[src/rtl/sid_spi_regs_multi.sv]
// SPI mode-0 register bank for NUM_VOICES SID voices. It decodes 16-bit frames into
// per-voice parameter bytes, supports readback on MISO and pulses a strobe on each committed write.
module sid_spi_regs_multi #(
    parameter int NUM_VOICES  = 3,
    parameter int SYNC_STAGES = 2
) (
    input  logic                     clk,
    input  logic                     rst_n,
    input  logic                     spi_clk,
    input  logic                     spi_cs_n,
    input  logic                     spi_mosi,
    output logic                     spi_miso,
    output logic [16*NUM_VOICES-1:0] sid_frequency,
    output logic [8*NUM_VOICES-1:0]  sid_duration,
    output logic [8*NUM_VOICES-1:0]  sid_attack,
    output logic [8*NUM_VOICES-1:0]  sid_sustain,
    output logic [8*NUM_VOICES-1:0]  sid_waveform,
    output logic                     wr_strobe,
    output logic [3:0]               wr_voice,
    output logic [2:0]               wr_addr
);

    typedef enum logic [1:0] {
        ST_IDLE = 2'd0,
        ST_HDR  = 2'd1,
        ST_DATA = 2'd2,
        ST_DONE = 2'd3
    } state_e;

    state_e state_q, state_d;

    logic [SYNC_STAGES-1:0] sclk_sync_q, cs_sync_q, mosi_sync_q;
    logic        sclk_prev_q, cs_prev_q;
    logic        sclk_s, cs_s, mosi_s;
    logic        sclk_rise_s, sclk_fall_s, cs_rise_s, cs_fall_s;
    logic        bit_rise_s, bit_fall_s;
    logic [4:0]  bit_cnt_q;
    logic [15:0] shift_q, frame_q, frame_next_s;
    logic [7:0]  miso_sh_q, rd_byte_s;
    logic        commit_q, miso_q, wr_strobe_q;
    logic [3:0]  wr_voice_q;
    logic [2:0]  wr_addr_q;

    logic [7:0] freq_lo_q  [NUM_VOICES];
    logic [7:0] freq_hi_q  [NUM_VOICES];
    logic [7:0] duration_q [NUM_VOICES];
    logic [7:0] attack_q   [NUM_VOICES];
    logic [7:0] sustain_q  [NUM_VOICES];
    logic [7:0] waveform_q [NUM_VOICES];

    // Input synchronisers plus one extra sample of sclk/cs_n for edge detection
    always_ff @(posedge clk) begin
        if (!rst_n) begin
            sclk_sync_q <= '0;
            cs_sync_q   <= '1;
            mosi_sync_q <= '0;
            sclk_prev_q <= 1'b0;
            cs_prev_q   <= 1'b1;
        end else begin
            sclk_sync_q <= {sclk_sync_q[SYNC_STAGES-2:0], spi_clk};
            cs_sync_q   <= {cs_sync_q[SYNC_STAGES-2:0], spi_cs_n};
            mosi_sync_q <= {mosi_sync_q[SYNC_STAGES-2:0], spi_mosi};
            sclk_prev_q <= sclk_s;
            cs_prev_q   <= cs_s;
        end
    end

    assign sclk_s       = sclk_sync_q[SYNC_STAGES-1];
    assign cs_s         = cs_sync_q[SYNC_STAGES-1];
    assign mosi_s       = mosi_sync_q[SYNC_STAGES-1];
    assign sclk_rise_s  = sclk_s & ~sclk_prev_q;
    assign sclk_fall_s  = ~sclk_s & sclk_prev_q;
    assign cs_rise_s    = cs_s & ~cs_prev_q;
    assign cs_fall_s    = ~cs_s & cs_prev_q;
    // Counting is gated by state, not by the current cs_n sample, so a 16th rise that
    // lands together with the cs_n rise is still taken.
    assign bit_rise_s   = sclk_rise_s & ((state_q == ST_HDR) | (state_q == ST_DATA));
    assign bit_fall_s   = sclk_fall_s & (state_q == ST_DATA);
    assign frame_next_s = {shift_q[14:0], mosi_s};

    // Frame state register
    always_ff @(posedge clk) begin
        if (!rst_n) begin
            state_q <= ST_IDLE;
        end else begin
            state_q <= state_d;
        end
    end

    // Frame next-state logic
    always_comb begin
        state_d = state_q;
        if (cs_rise_s) begin
            state_d = ST_IDLE;
        end else begin
            case (state_q)
                ST_IDLE: state_d = cs_fall_s ? ST_HDR : ST_IDLE;
                ST_HDR:  state_d = (bit_rise_s && bit_cnt_q == 5'd7)  ? ST_DATA : ST_HDR;
                ST_DATA: state_d = (bit_rise_s && bit_cnt_q == 5'd15) ? ST_DONE : ST_DATA;
                ST_DONE: state_d = ST_DONE;
                default: state_d = ST_IDLE;
            endcase
        end
    end

    // Readback byte selected by the header that is completing on this rise
    always_comb begin
        rd_byte_s = 8'h00;
        for (int v = 0; v < NUM_VOICES; v++) begin
            if (frame_next_s[6:3] == 4'(v)) begin
                case (frame_next_s[2:0])
                    3'd0:    rd_byte_s = freq_lo_q[v];
                    3'd1:    rd_byte_s = freq_hi_q[v];
                    3'd2:    rd_byte_s = duration_q[v];
                    3'd3:    rd_byte_s = attack_q[v];
                    3'd4:    rd_byte_s = sustain_q[v];
                    3'd5:    rd_byte_s = waveform_q[v];
                    default: rd_byte_s = 8'h00;
                endcase
            end else begin
                rd_byte_s = rd_byte_s;
            end
        end
    end

    // Shift/count datapath, MISO shifter and commit capture
    always_ff @(posedge clk) begin
        if (!rst_n) begin
            bit_cnt_q <= 5'd0;
            shift_q   <= 16'h0000;
            frame_q   <= 16'h0000;
            miso_sh_q <= 8'h00;
            miso_q    <= 1'b0;
            commit_q  <= 1'b0;
        end else begin
            commit_q <= bit_rise_s && (bit_cnt_q == 5'd15);
            if (bit_rise_s && bit_cnt_q == 5'd15) begin
                frame_q <= frame_next_s;
            end
            if (cs_rise_s || state_q == ST_IDLE) begin
                bit_cnt_q <= 5'd0;
                shift_q   <= 16'h0000;
                miso_sh_q <= 8'h00;
            end else if (bit_rise_s) begin
                shift_q   <= frame_next_s;
                bit_cnt_q <= bit_cnt_q + 5'd1;
                if (bit_cnt_q == 5'd7) begin
                    miso_sh_q <= frame_next_s[7] ? rd_byte_s : 8'h00;
                end
            end else if (bit_fall_s) begin
                miso_sh_q <= {miso_sh_q[6:0], 1'b0};
            end
            if (cs_rise_s || state_q != ST_DATA) begin
                miso_q <= 1'b0;
            end else if (bit_fall_s) begin
                miso_q <= miso_sh_q[7];
            end
        end
    end

    // Register file write and commit strobe
    always_ff @(posedge clk) begin
        if (!rst_n) begin
            for (int v = 0; v < NUM_VOICES; v++) begin
                freq_lo_q[v]  <= 8'h00;
                freq_hi_q[v]  <= 8'h00;
                duration_q[v] <= 8'h00;
                attack_q[v]   <= 8'h00;
                sustain_q[v]  <= 8'h00;
                waveform_q[v] <= 8'h00;
            end
            wr_strobe_q <= 1'b0;
            wr_voice_q  <= 4'd0;
            wr_addr_q   <= 3'd0;
        end else begin
            wr_strobe_q <= 1'b0;
            if (commit_q && !frame_q[15] && frame_q[10:8] <= 3'd5) begin
                for (int v = 0; v < NUM_VOICES; v++) begin
                    if (frame_q[14:11] == 4'(v)) begin
                        wr_strobe_q <= 1'b1;
                        wr_voice_q  <= frame_q[14:11];
                        wr_addr_q   <= frame_q[10:8];
                        case (frame_q[10:8])
                            3'd0:    freq_lo_q[v]  <= frame_q[7:0];
                            3'd1:    freq_hi_q[v]  <= frame_q[7:0];
                            3'd2:    duration_q[v] <= frame_q[7:0];
                            3'd3:    attack_q[v]   <= frame_q[7:0];
                            3'd4:    sustain_q[v]  <= frame_q[7:0];
                            3'd5:    waveform_q[v] <= frame_q[7:0];
                            default: freq_lo_q[v]  <= freq_lo_q[v];
                        endcase
                    end
                end
            end
        end
    end

    // Output mapping from registered state
    always_comb begin
        spi_miso      = miso_q;
        wr_strobe     = wr_strobe_q;
        wr_voice      = wr_voice_q;
        wr_addr       = wr_addr_q;
        sid_frequency = '0;
        sid_duration  = '0;
        sid_attack    = '0;
        sid_sustain   = '0;
        sid_waveform  = '0;
        for (int v = 0; v < NUM_VOICES; v++) begin
            sid_frequency[16*v +: 16] = {freq_hi_q[v], freq_lo_q[v]};
            sid_duration[8*v +: 8]    = duration_q[v];
            sid_attack[8*v +: 8]      = attack_q[v];
            sid_sustain[8*v +: 8]     = sustain_q[v];
            sid_waveform[8*v +: 8]    = waveform_q[v];
        end
    end

endmodule

[config.mk]
export PLATFORM = asap7
export DESIGN_NAME = sid_spi_regs_multi
export DESIGN_NICKNAME = d
export VERILOG_FILES = /design/src/rtl/sid_spi_regs_multi.sv
export SDC_FILE = /design/constraint.sdc
export NUM_CORES = 1
export LEC_CHECK = 0
export BUFFER_PORTS_ARGS = -buffer_cell BUFx2_ASAP7_75t_R
export CAP_MARGIN = 20
export CORE_MARGIN = 1
export CORE_UTILIZATION = 55
export CORNER = TC
export CTS_BUF_LIST = BUFx4_ASAP7_75t_R BUFx8_ASAP7_75t_R BUFx16f_ASAP7_75t_R
export DETAILED_ROUTE_END_ITERATION = 10
export GPL_ROUTABILITY_DRIVEN = 0
export PLACE_DENSITY = 0.78
export SKIP_CTS_REPAIR_TIMING = 1
export SLEW_MARGIN = 10
export SYNTH_ARGS = -nofsm -noshare
export SYNTH_HDL_FRONTEND = slang
export SYNTH_SLANG_ARGS = --single-unit
[constraint.sdc]
# times in ps, capacitances in fF
create_clock -name clk -period 350 [get_ports clk]
set_clock_uncertainty 20 [all_clocks]
set_input_delay 70 -clock clk [delete_from_list [all_inputs] [get_ports clk]]
set_output_delay 70 -clock clk [all_outputs]
set_load 10 [all_outputs]
==> metrics.txt, run 1 <==
WL final=4000 um; Area Overhead vs Synth=13.9%; TNS Setup=0 ps; Worst-Skew Late Latency=101 ps; Ant. Diodes=0; Ys Warns=1; share of the synthesized area in the top cell type=41.6%; Tot GR Track Use=13.7%; number of max-cap violations=0; endpoint of the worst setup timing path=miso_sh_q[4]$_SDFFE_PP0P_; Power Density=8220 nW/um^2; DIE AREA=334 sq um; # DRC=0; CP startpoint kind=flip-flop; share of layout cells above drive strength 1=29.5%; crit path time final=332 ps; worst reg2reg endpoint=miso_sh_q[4]$_SDFFE_PP0P_; Reg-to-Reg Start=mosi_sync_q[1]$_SDFF_PN0_; pin count of the biggest net entering global routing=45; unrepaired setup endpoints after global routing=no; Crit Path Max Fanout=39; Netlist Area Pre-Place=146 sq um; Least-Margin Pin Slew=211 ps; CTS clk-pin slew, worst paths=16 ps; area of the multi-input gates=70.6 sq um; GRT busiest layer=M2; Int Pwr=0.00107 W; Worst Path Class, Setup=flip-flop to flip-flop; worst hold-check path type=input port to flip-flop; Horiz. Die Dim=18.3 um; Syn Inst Count=1,161; CTS H-tree lvls=1; Vias=11,800; core area=263 sq um; HPWL after DPL=2940 um; Async SR Flop Fraction=0%; most frequent cell after synthesis=DFFHQNx1; sequential area share after synthesis=41.6%; peak supply drop=4500 uV; fin cells=1,460; Sw Share=21.4%; Final Net Count=1,326; Worst EP required=422 ps; Slew headroom=34.0%; status=complete, no violations; Post-synth top flop=DFFHQNx1; IO Pins=158; hold path cells=4; fin area=166 sq um; M2 Track Usage GR=33.5%; top cells by area, synth=DFFHQNx1 (42%), OAI21x1 (14%), OR3x1 (9.6%), INVx1 (5.8%), OA211x2 (5.5%); Setup crit start=mosi_sync_q[1]$_SDFF_PN0_; Logic pwr share=3.6%; clk buf depth=3; post-synthesis net count=1,166; first-pass GRT wire length=5850 um; max-slew violation count=0; CTS tree=done; Synth cell types=34; part of the power in registers=51.8%; Overflow after GRT=0; number of cells after detailed placement=1,406; crit path capture type=flip-flop; FF-to-FF path depth=7; final hold slack=5.44 ps; Layout fillers=1,402; Synth Register Bits=208; Port Buffers=157; vias in the first global route=10,300; CTS sink count=208; Avg Cell Area, Syn=0.126 sq um; Final Hold Vio Count=0; R2R Setup Slk=18 ps; DR iter-0 viols=348; Root Driver=BUFx4; drt wl/cell=2.74 um; vias per cell=8.08; Clk network pwr share=44.5%; num rows=60; M3 global-route usage=26.4%; fmax=3.02 GHz; first drt pass iteration count=4; P_leak=173 nW; Post-DRT Antenna Nets=0; largest area contributor in the netlist=DFFHQNx1; Post-Place Cell Area=159 sq um; Post-synth top cells=DFFHQNx1 (208), INVx1 (192), OAI21x1 (170); M4 Track Usage GR=4.15%; Sequential cell area=60.7 sq um; cts bufs inserted=25; Tcrit/Tclk final=94.8%; Psw=0.000292 W; Final setup viols=0; WP data arrival=404 ps; Initial Util=55.4%; floorplan die height=18.3 um
## state kept, by name (all words and copies together), names as in the netlist, 3 cells and up
register,flops
sustain_q,24
wr_voice,4
shift_q,15
freq_hi_q,24
freq_lo_q,24
wr_addr,3
frame_q,16
attack_q,24
miso_sh_q,8
bit_cnt_q,5
waveform_q,24
duration_q,24
## power groups by stage
stage	registers, W	logic [W]	clock network, W
finish	0.000708	0.0000497	0.000608
global route	0.000707	0.0000511	0.000628
CTS	0.000708	0.0000472	0.000606
detailed placement	0.000731	0.0000471	0
global placement	0.000731	0.0000467	0
floorplan	0.000731	0.0000374	0
## cell type report
class	count	share of cell area, %
sequential	208	36.5
inverter	192	5.06
clock buffer	43	3.91
tap	120	2.11
clock inverter	3	0.149
multi-input combinational	685	42.5
timing repair buffer	209	9.73
## per-layer routing
| layer | up-vias | share of wire [%] | wire, um |
|---|---|---|---|
| M1 | 4276 | - | - |
| M2 | 6302 | 35 | 1400 |
| M3 | 1053 | 47 | 1860 |
| M4 | 169 | 15 | 608 |
| M5 | 2 | 3.3 | 133 |
| M6 | 0 | 0 | 0 |
| M7 | - | 0 | 0 |
## how the worst min path moves through the flow
stage / start / end / slack, ps
finish: rst_n / spi_miso$_SDFFE_PP0P_ / 5
global route: spi_mosi / mosi_sync_q[0]$_SDFF_PN0_ / 2
CTS: spi_clk / sclk_sync_q[0]$_SDFF_PN0_ / -31
detailed placement: mosi_sync_q[0]$_SDFF_PN0_ / mosi_sync_q[1]$_SDFF_PN0_ / 25
global placement: mosi_sync_q[0]$_SDFF_PN0_ / mosi_sync_q[1]$_SDFF_PN0_ / 25
floorplan: cs_sync_q[0]$_SDFF_PN1_ / cs_sync_q[1]$_SDFF_PN1_ / 26
## per-stage QoR
stage / power, W / utilization, % / setup slack, ps
floorplan: 0.000769 / - / 29.1
global placement: 0.000778 / 60.3 / 25.3
detailed placement: 0.000778 / 60.3 / 22.2
CTS: 0.00136 / 62.9 / 21.8
global route: 0.00139 / 63.1 / 14.6
finish: 0.00137 / 63.1 / 18.4
## cell usage in the layout (no fill, tap or decap), types with 3 or more instances in the layout
cell      synthesis  final
OR2x2             7      7
AO22x1            7      7
OA21x2           41     41
OA211x2          69     69
DFFHQNx1        208    206
AO21x1           37     37
BUFx2            56    165
AO32x1            9      9
OR4x1             6      6
BUFx3            17     39
AO221x1          13     13
AOI21x1           5      5
INVx1           192    192
AND4x1           12     12
OAI22x1           4      4
OR3x1           160    160
BUFx8             0     29
OAI21x1         170    170
AND2x2           15     15
NOR2x1           24     24
BUFx6f            2      5
NAND2x1          74     74
AND3x1           15     15
OR5x1             3      3
BUFx4             0     14
## worst max-delay path, cell delays in order, from the launching register on
cell	delay (ps)
DFFHQNx2	73
BUFx6f	43
AND2x2	41
OA211x2	40
AO221x1	31
OA21x2	25
AO21x1	24
OA21x2	24
## cell families (layout without fill, tap and decap cells)
| kind of cell | Yosys count | count (layout) | synth area share [%] |
|---|---|---|---|
| AOI/OAI and AO/OA | 362 | 362 | 28.5 |
| xor gates and xnor gates | 2 | 2 | 0.230 |
| buffers and inverters | 268 | 447 | 9.96 |
| and+or+nand+nor | 321 | 321 | 19.7 |
| DFF | 208 | 208 | 41.6 |
Power figures use the tool's default switching activity.
==> inputs of run 2 (changes only) <==
--- a/config.mk
+++ b/config.mk
@@ -6,4 +6,5 @@
 export NUM_CORES = 1
 export LEC_CHECK = 0
+export ABC_AREA = 1
 export BUFFER_PORTS_ARGS = -buffer_cell BUFx2_ASAP7_75t_R
 export CAP_MARGIN = 20
==> constraint.sdc (replaced) <==
# times in ps, capacitances in fF
create_clock -name clk -period 350 [get_ports clk]
set_clock_uncertainty 20 [all_clocks]
set_input_delay 35 -clock clk [delete_from_list [all_inputs] [get_ports clk]]
set_output_delay 35 -clock clk [all_outputs]
set_load 10 [all_outputs]
==> run 2 against run 1 <==
Effect of this change:
- global-route usage down 1.2 points
- clock power hardly changed
- die area is 4.6% higher
- power grew 2.6%
- largest cell class unchanged
- core utilization grew 0.28 points
==> metrics.txt, run 2 <==
vias per cell=7.18 (was 8.08); cts bufs inserted=25 (unchanged); Horiz. Die Dim=18.7 um (was 18.3 um); slowest stage delay, CP=70 ps (was 73 ps); final hold slack=5.26 ps (was 5.44 ps); crit path capture type=flip-flop (unchanged); Overflow after GRT=0 (unchanged); drt wl/cell=2.43 um (was 2.74 um); CTS sink count=208 (unchanged); Final Net Count=1,395 (was 1,326); Final setup viols=0 (unchanged); Slew headroom=53.5% (was 34.0%); Power Density=8070 nW/um^2 (was 8220 nW/um^2); Crit Path Max Fanout=8 (was 39); Vias=11,000 (was 11,800); P_leak=166 nW (was 173 nW); slowest CP cell=DFFHQNx1 (was DFFHQNx2); xor and xnor area share after synthesis=0.105% (was 0.230%); floorplan die height=18.7 um (was 18.3 um); vias in the first global route=9,610 (was 10,300); max-slew violation count=0 (unchanged); Post-synth top flop=DFFHQNx1 (unchanged); part of the power in registers=50.9% (was 51.8%); worst path cell trace=OA211x2 > AND3x1 > NAND2x1 > NOR2x1 > NAND2x1 > OAI21x1 (was BUFx6f > AND2x2 > OA211x2 > AO221x1 > OA21x2 > AO21x1 > OA21x2); WL final=3710 um (was 4000 um); Tcrit/Tclk final=95.0% (was 94.8%); delay-heaviest family, CP=simple AND/OR/NAND/NOR gates (was compound AO/OA/AOI/OAI gates); largest area contributor in the netlist=DFFHQNx1 (unchanged); Synth cell types=35 (was 34); Worst Path Buf+Inv=0 (was 1); sequential area share after synthesis=39.6% (was 41.6%); CTS H-tree lvls=1 (unchanged); share of layout cells above drive strength 1=24.6% (was 29.5%); Synth Register Bits=208 (unchanged); most frequent cells in the layout=DFFHQNx1 (208), INVx1 (205), BUFx2 (175) (was DFFHQNx1 (206), INVx1 (192), OAI21x1 (170)); DR iter-0 viols=239 (was 348); post-synthesis net count=1,228 (was 1,166); leading cell type in the layout, fill and taps excluded=DFFHQNx1 (unchanged); Logic pwr share=5.7% (was 3.6%); Avg Cell Area, Syn=0.125 sq um (was 0.126 sq um); largest family of logic cells by synthesized area=simple AND/OR/NAND/NOR gates (was compound AO/OA/AOI/OAI gates); CP startpoint kind=flip-flop (unchanged); fmax=3.01 GHz (was 3.02 GHz); Ys Warns=1 (unchanged); Ant. Diodes=0 (unchanged); # DRC=0 (unchanged); Psw=0.000320 W (was 0.000292 W); unrepaired setup endpoints after global routing=no (unchanged); status=complete, no violations (unchanged); Post-Place Cell Area=165 sq um (was 159 sq um); fin area=174 sq um (was 166 sq um); FF-to-FF path depth=6 (was 7); Reg-to-Reg Start=frame_q[10]$_SDFFE_PN0P_ (was mosi_sync_q[1]$_SDFF_PN0_); clk buf depth=3 (unchanged); Area Overhead vs Synth=13.2% (was 13.9%); Compound-Gate Fraction of Synth Area=23.9% (was 28.5%); crit path time final=332 ps (about the same); IO Pins=158 (unchanged); Root Driver=BUFx4 (unchanged); Worst-Skew Late Latency=100 ps (was 101 ps); Post-synth top cells=DFFHQNx1 (208), INVx1 (205), NAND2x1 (156) (was DFFHQNx1 (208), INVx1 (192), OAI21x1 (170)); Port Buffers=157 (unchanged); WP data arrival=400 ps (was 404 ps); Least-Margin Pin Slew=149 ps (was 211 ps); pin count of the biggest net entering global routing=36 (was 45); Hold Startpoint=spi_cs_n (was rst_n); Core Util, Final=63.4% (was 63.1%); Int Pwr=0.00108 W (was 0.00107 W); hold path endpoint=cs_sync_q[0]$_SDFF_PN1_ (was spi_miso$_SDFFE_PP0P_); simple-gate share of the synthesized area=26.0% (was 19.7%); HPWL after DPL=2880 um (was 2940 um); share of the synthesized area in the top cell type=39.6% (was 41.6%); top cells by area, synth=DFFHQNx1 (40%), OAI21x1 (9.3%), NAND2x1 (8.9%), NOR2x1 (8.7%), INVx1 (5.8%) (was DFFHQNx1 (42%), OAI21x1 (14%), OR3x1 (9.6%), INVx1 (5.8%), OA211x2 (5.5%)); hold path cells=6 (was 4); Worst EP required=418 ps (was 422 ps); CTS tree=done (unchanged); R2R Setup Slk=18 ps (about the same); Worst Path Class, Setup=flip-flop to flip-flop (unchanged); Netlist Area Pre-Place=153 sq um (was 146 sq um); Initial Util=56.0% (was 55.4%); TNS Setup=0 ps (unchanged); CTS clk-pin slew, worst paths=16 ps (about the same); worst hold-check path type=input port to flip-flop (unchanged); post-synthesis adder-cell area fraction=0% (unchanged); first-pass GRT wire length=5410 um (was 5850 um); critical path's most frequent cell=NAND2x1 (was OA21x2); peak supply drop=5860 uV (was 4500 uV); Syn Inst Count=1,223 (was 1,161); first drt pass iteration count=4 (unchanged); most frequent cell after synthesis=DFFHQNx1 (unchanged); worst reg2reg endpoint=attack_q[0][4]$_DFFE_PP_ (was miso_sh_q[4]$_SDFFE_PP0P_); Post-DRT Antenna Nets=0 (unchanged); Sw Share=22.8% (was 21.4%); Clk network pwr share=43.4% (was 44.5%); Final Hold Vio Count=0 (unchanged); number of max-cap violations=0 (unchanged); DIE AREA=350 sq um (was 334 sq um); num rows=61 (was 60); core area=274 sq um (was 263 sq um); Tot GR Track Use=12.6% (was 13.7%); Async SR Flop Fraction=0% (unchanged)
run 2: changes by cell type in the layout (fill, tap and decap cells not counted), moves of 36 or more:
cell / delta
AOI21x1: +36
NAND2x1: +82
NOR2x1: +128
NOR3x1: +37
OA211x2: -49
OAI21x1: -48
OR3x1: -153
run 2: logic make-up (layout without fill, tap and decap cells):
kind of cell | after synthesis | after routing
flip-flops | 208 | 208
AND/OR/NAND/NOR | 405 | 405
AO/OA/AOI/OAI | 321 | 321
buffers and inverters | 288 | 473
XOR/XNOR | 1 | 1
run 2: layer usage:
metal / routed length (um) / global-route usage, % / vias to the layer above
M1: - / - / 4208
M2: 1380 / 30.4 / 5864
M3: 1720 / 24.4 / 782
M4: 459 / 3.94 / 139
M5: 144 / 2.84 / 0
M6: 0 / 0 / 0
M7: 0 / 0 / -
run 2: worst max path at each step:
stage                             startpoint                     endpoint  cells after the start
floorplan           frame_q[10]$_SDFFE_PN0P_   waveform_q[0][6]$_DFFE_PP_                      9
finish              frame_q[10]$_SDFFE_PN0P_     attack_q[0][4]$_DFFE_PP_                      6
detailed placement   frame_q[9]$_SDFFE_PN0P_  waveform_q[0][20]$_DFFE_PP_                      7
global placement    frame_q[10]$_SDFFE_PN0P_   sustain_q[0][21]$_DFFE_PP_                      6
global route        frame_q[10]$_SDFFE_PN0P_     attack_q[0][2]$_DFFE_PP_                      6
CTS                 frame_q[10]$_SDFFE_PN0P_    sustain_q[0][6]$_DFFE_PP_                      6
run 2: final cells by class:
class                           instances  area (sq um)
Sequential cell                       208          60.7
Multi-Input combinational cell        727          76.6
Clock inverter                          3         0.277
Inverter                              208          9.14
Timing Repair Buffer                  220          16.9
Fill cell                            1474           100
Clock buffer                           42          6.47
Tap cell                              122          3.56
run 2: power groups by stage:
stage / clock network [W] / logic (W) / registers (W)
2_1_floorplan: 0 / 0.0000668 / 0.000736
3_3_place_gp: 0 / 0.0000752 / 0.000736
3_5_place_dp: 0 / 0.0000757 / 0.000736
4_1_cts: 0.000608 / 0.0000759 / 0.000714
5_1_grt: 0.000635 / 0.0000823 / 0.000712
6_report: 0.000608 / 0.0000794 / 0.000713
run 2: worst register-to-register path, delay by kind of cell, from the launching register on:
family	cells	stage delay, ps
flip-flops	1	70
AND/OR/NAND/NOR	4	160
AO/OA/AOI/OAI	2	70
run 2: metrics by stage:
step	instances	total power (W)	worst slack, ps
final	1530	0.00140	17.6
after global routing	1530	0.00143	10.6
after CTS	1512	0.00140	23.4
after detailed placement	1467	0.000812	31.2
after global placement	1467	0.000812	35.6
after floorplan	1223	0.000802	32.7
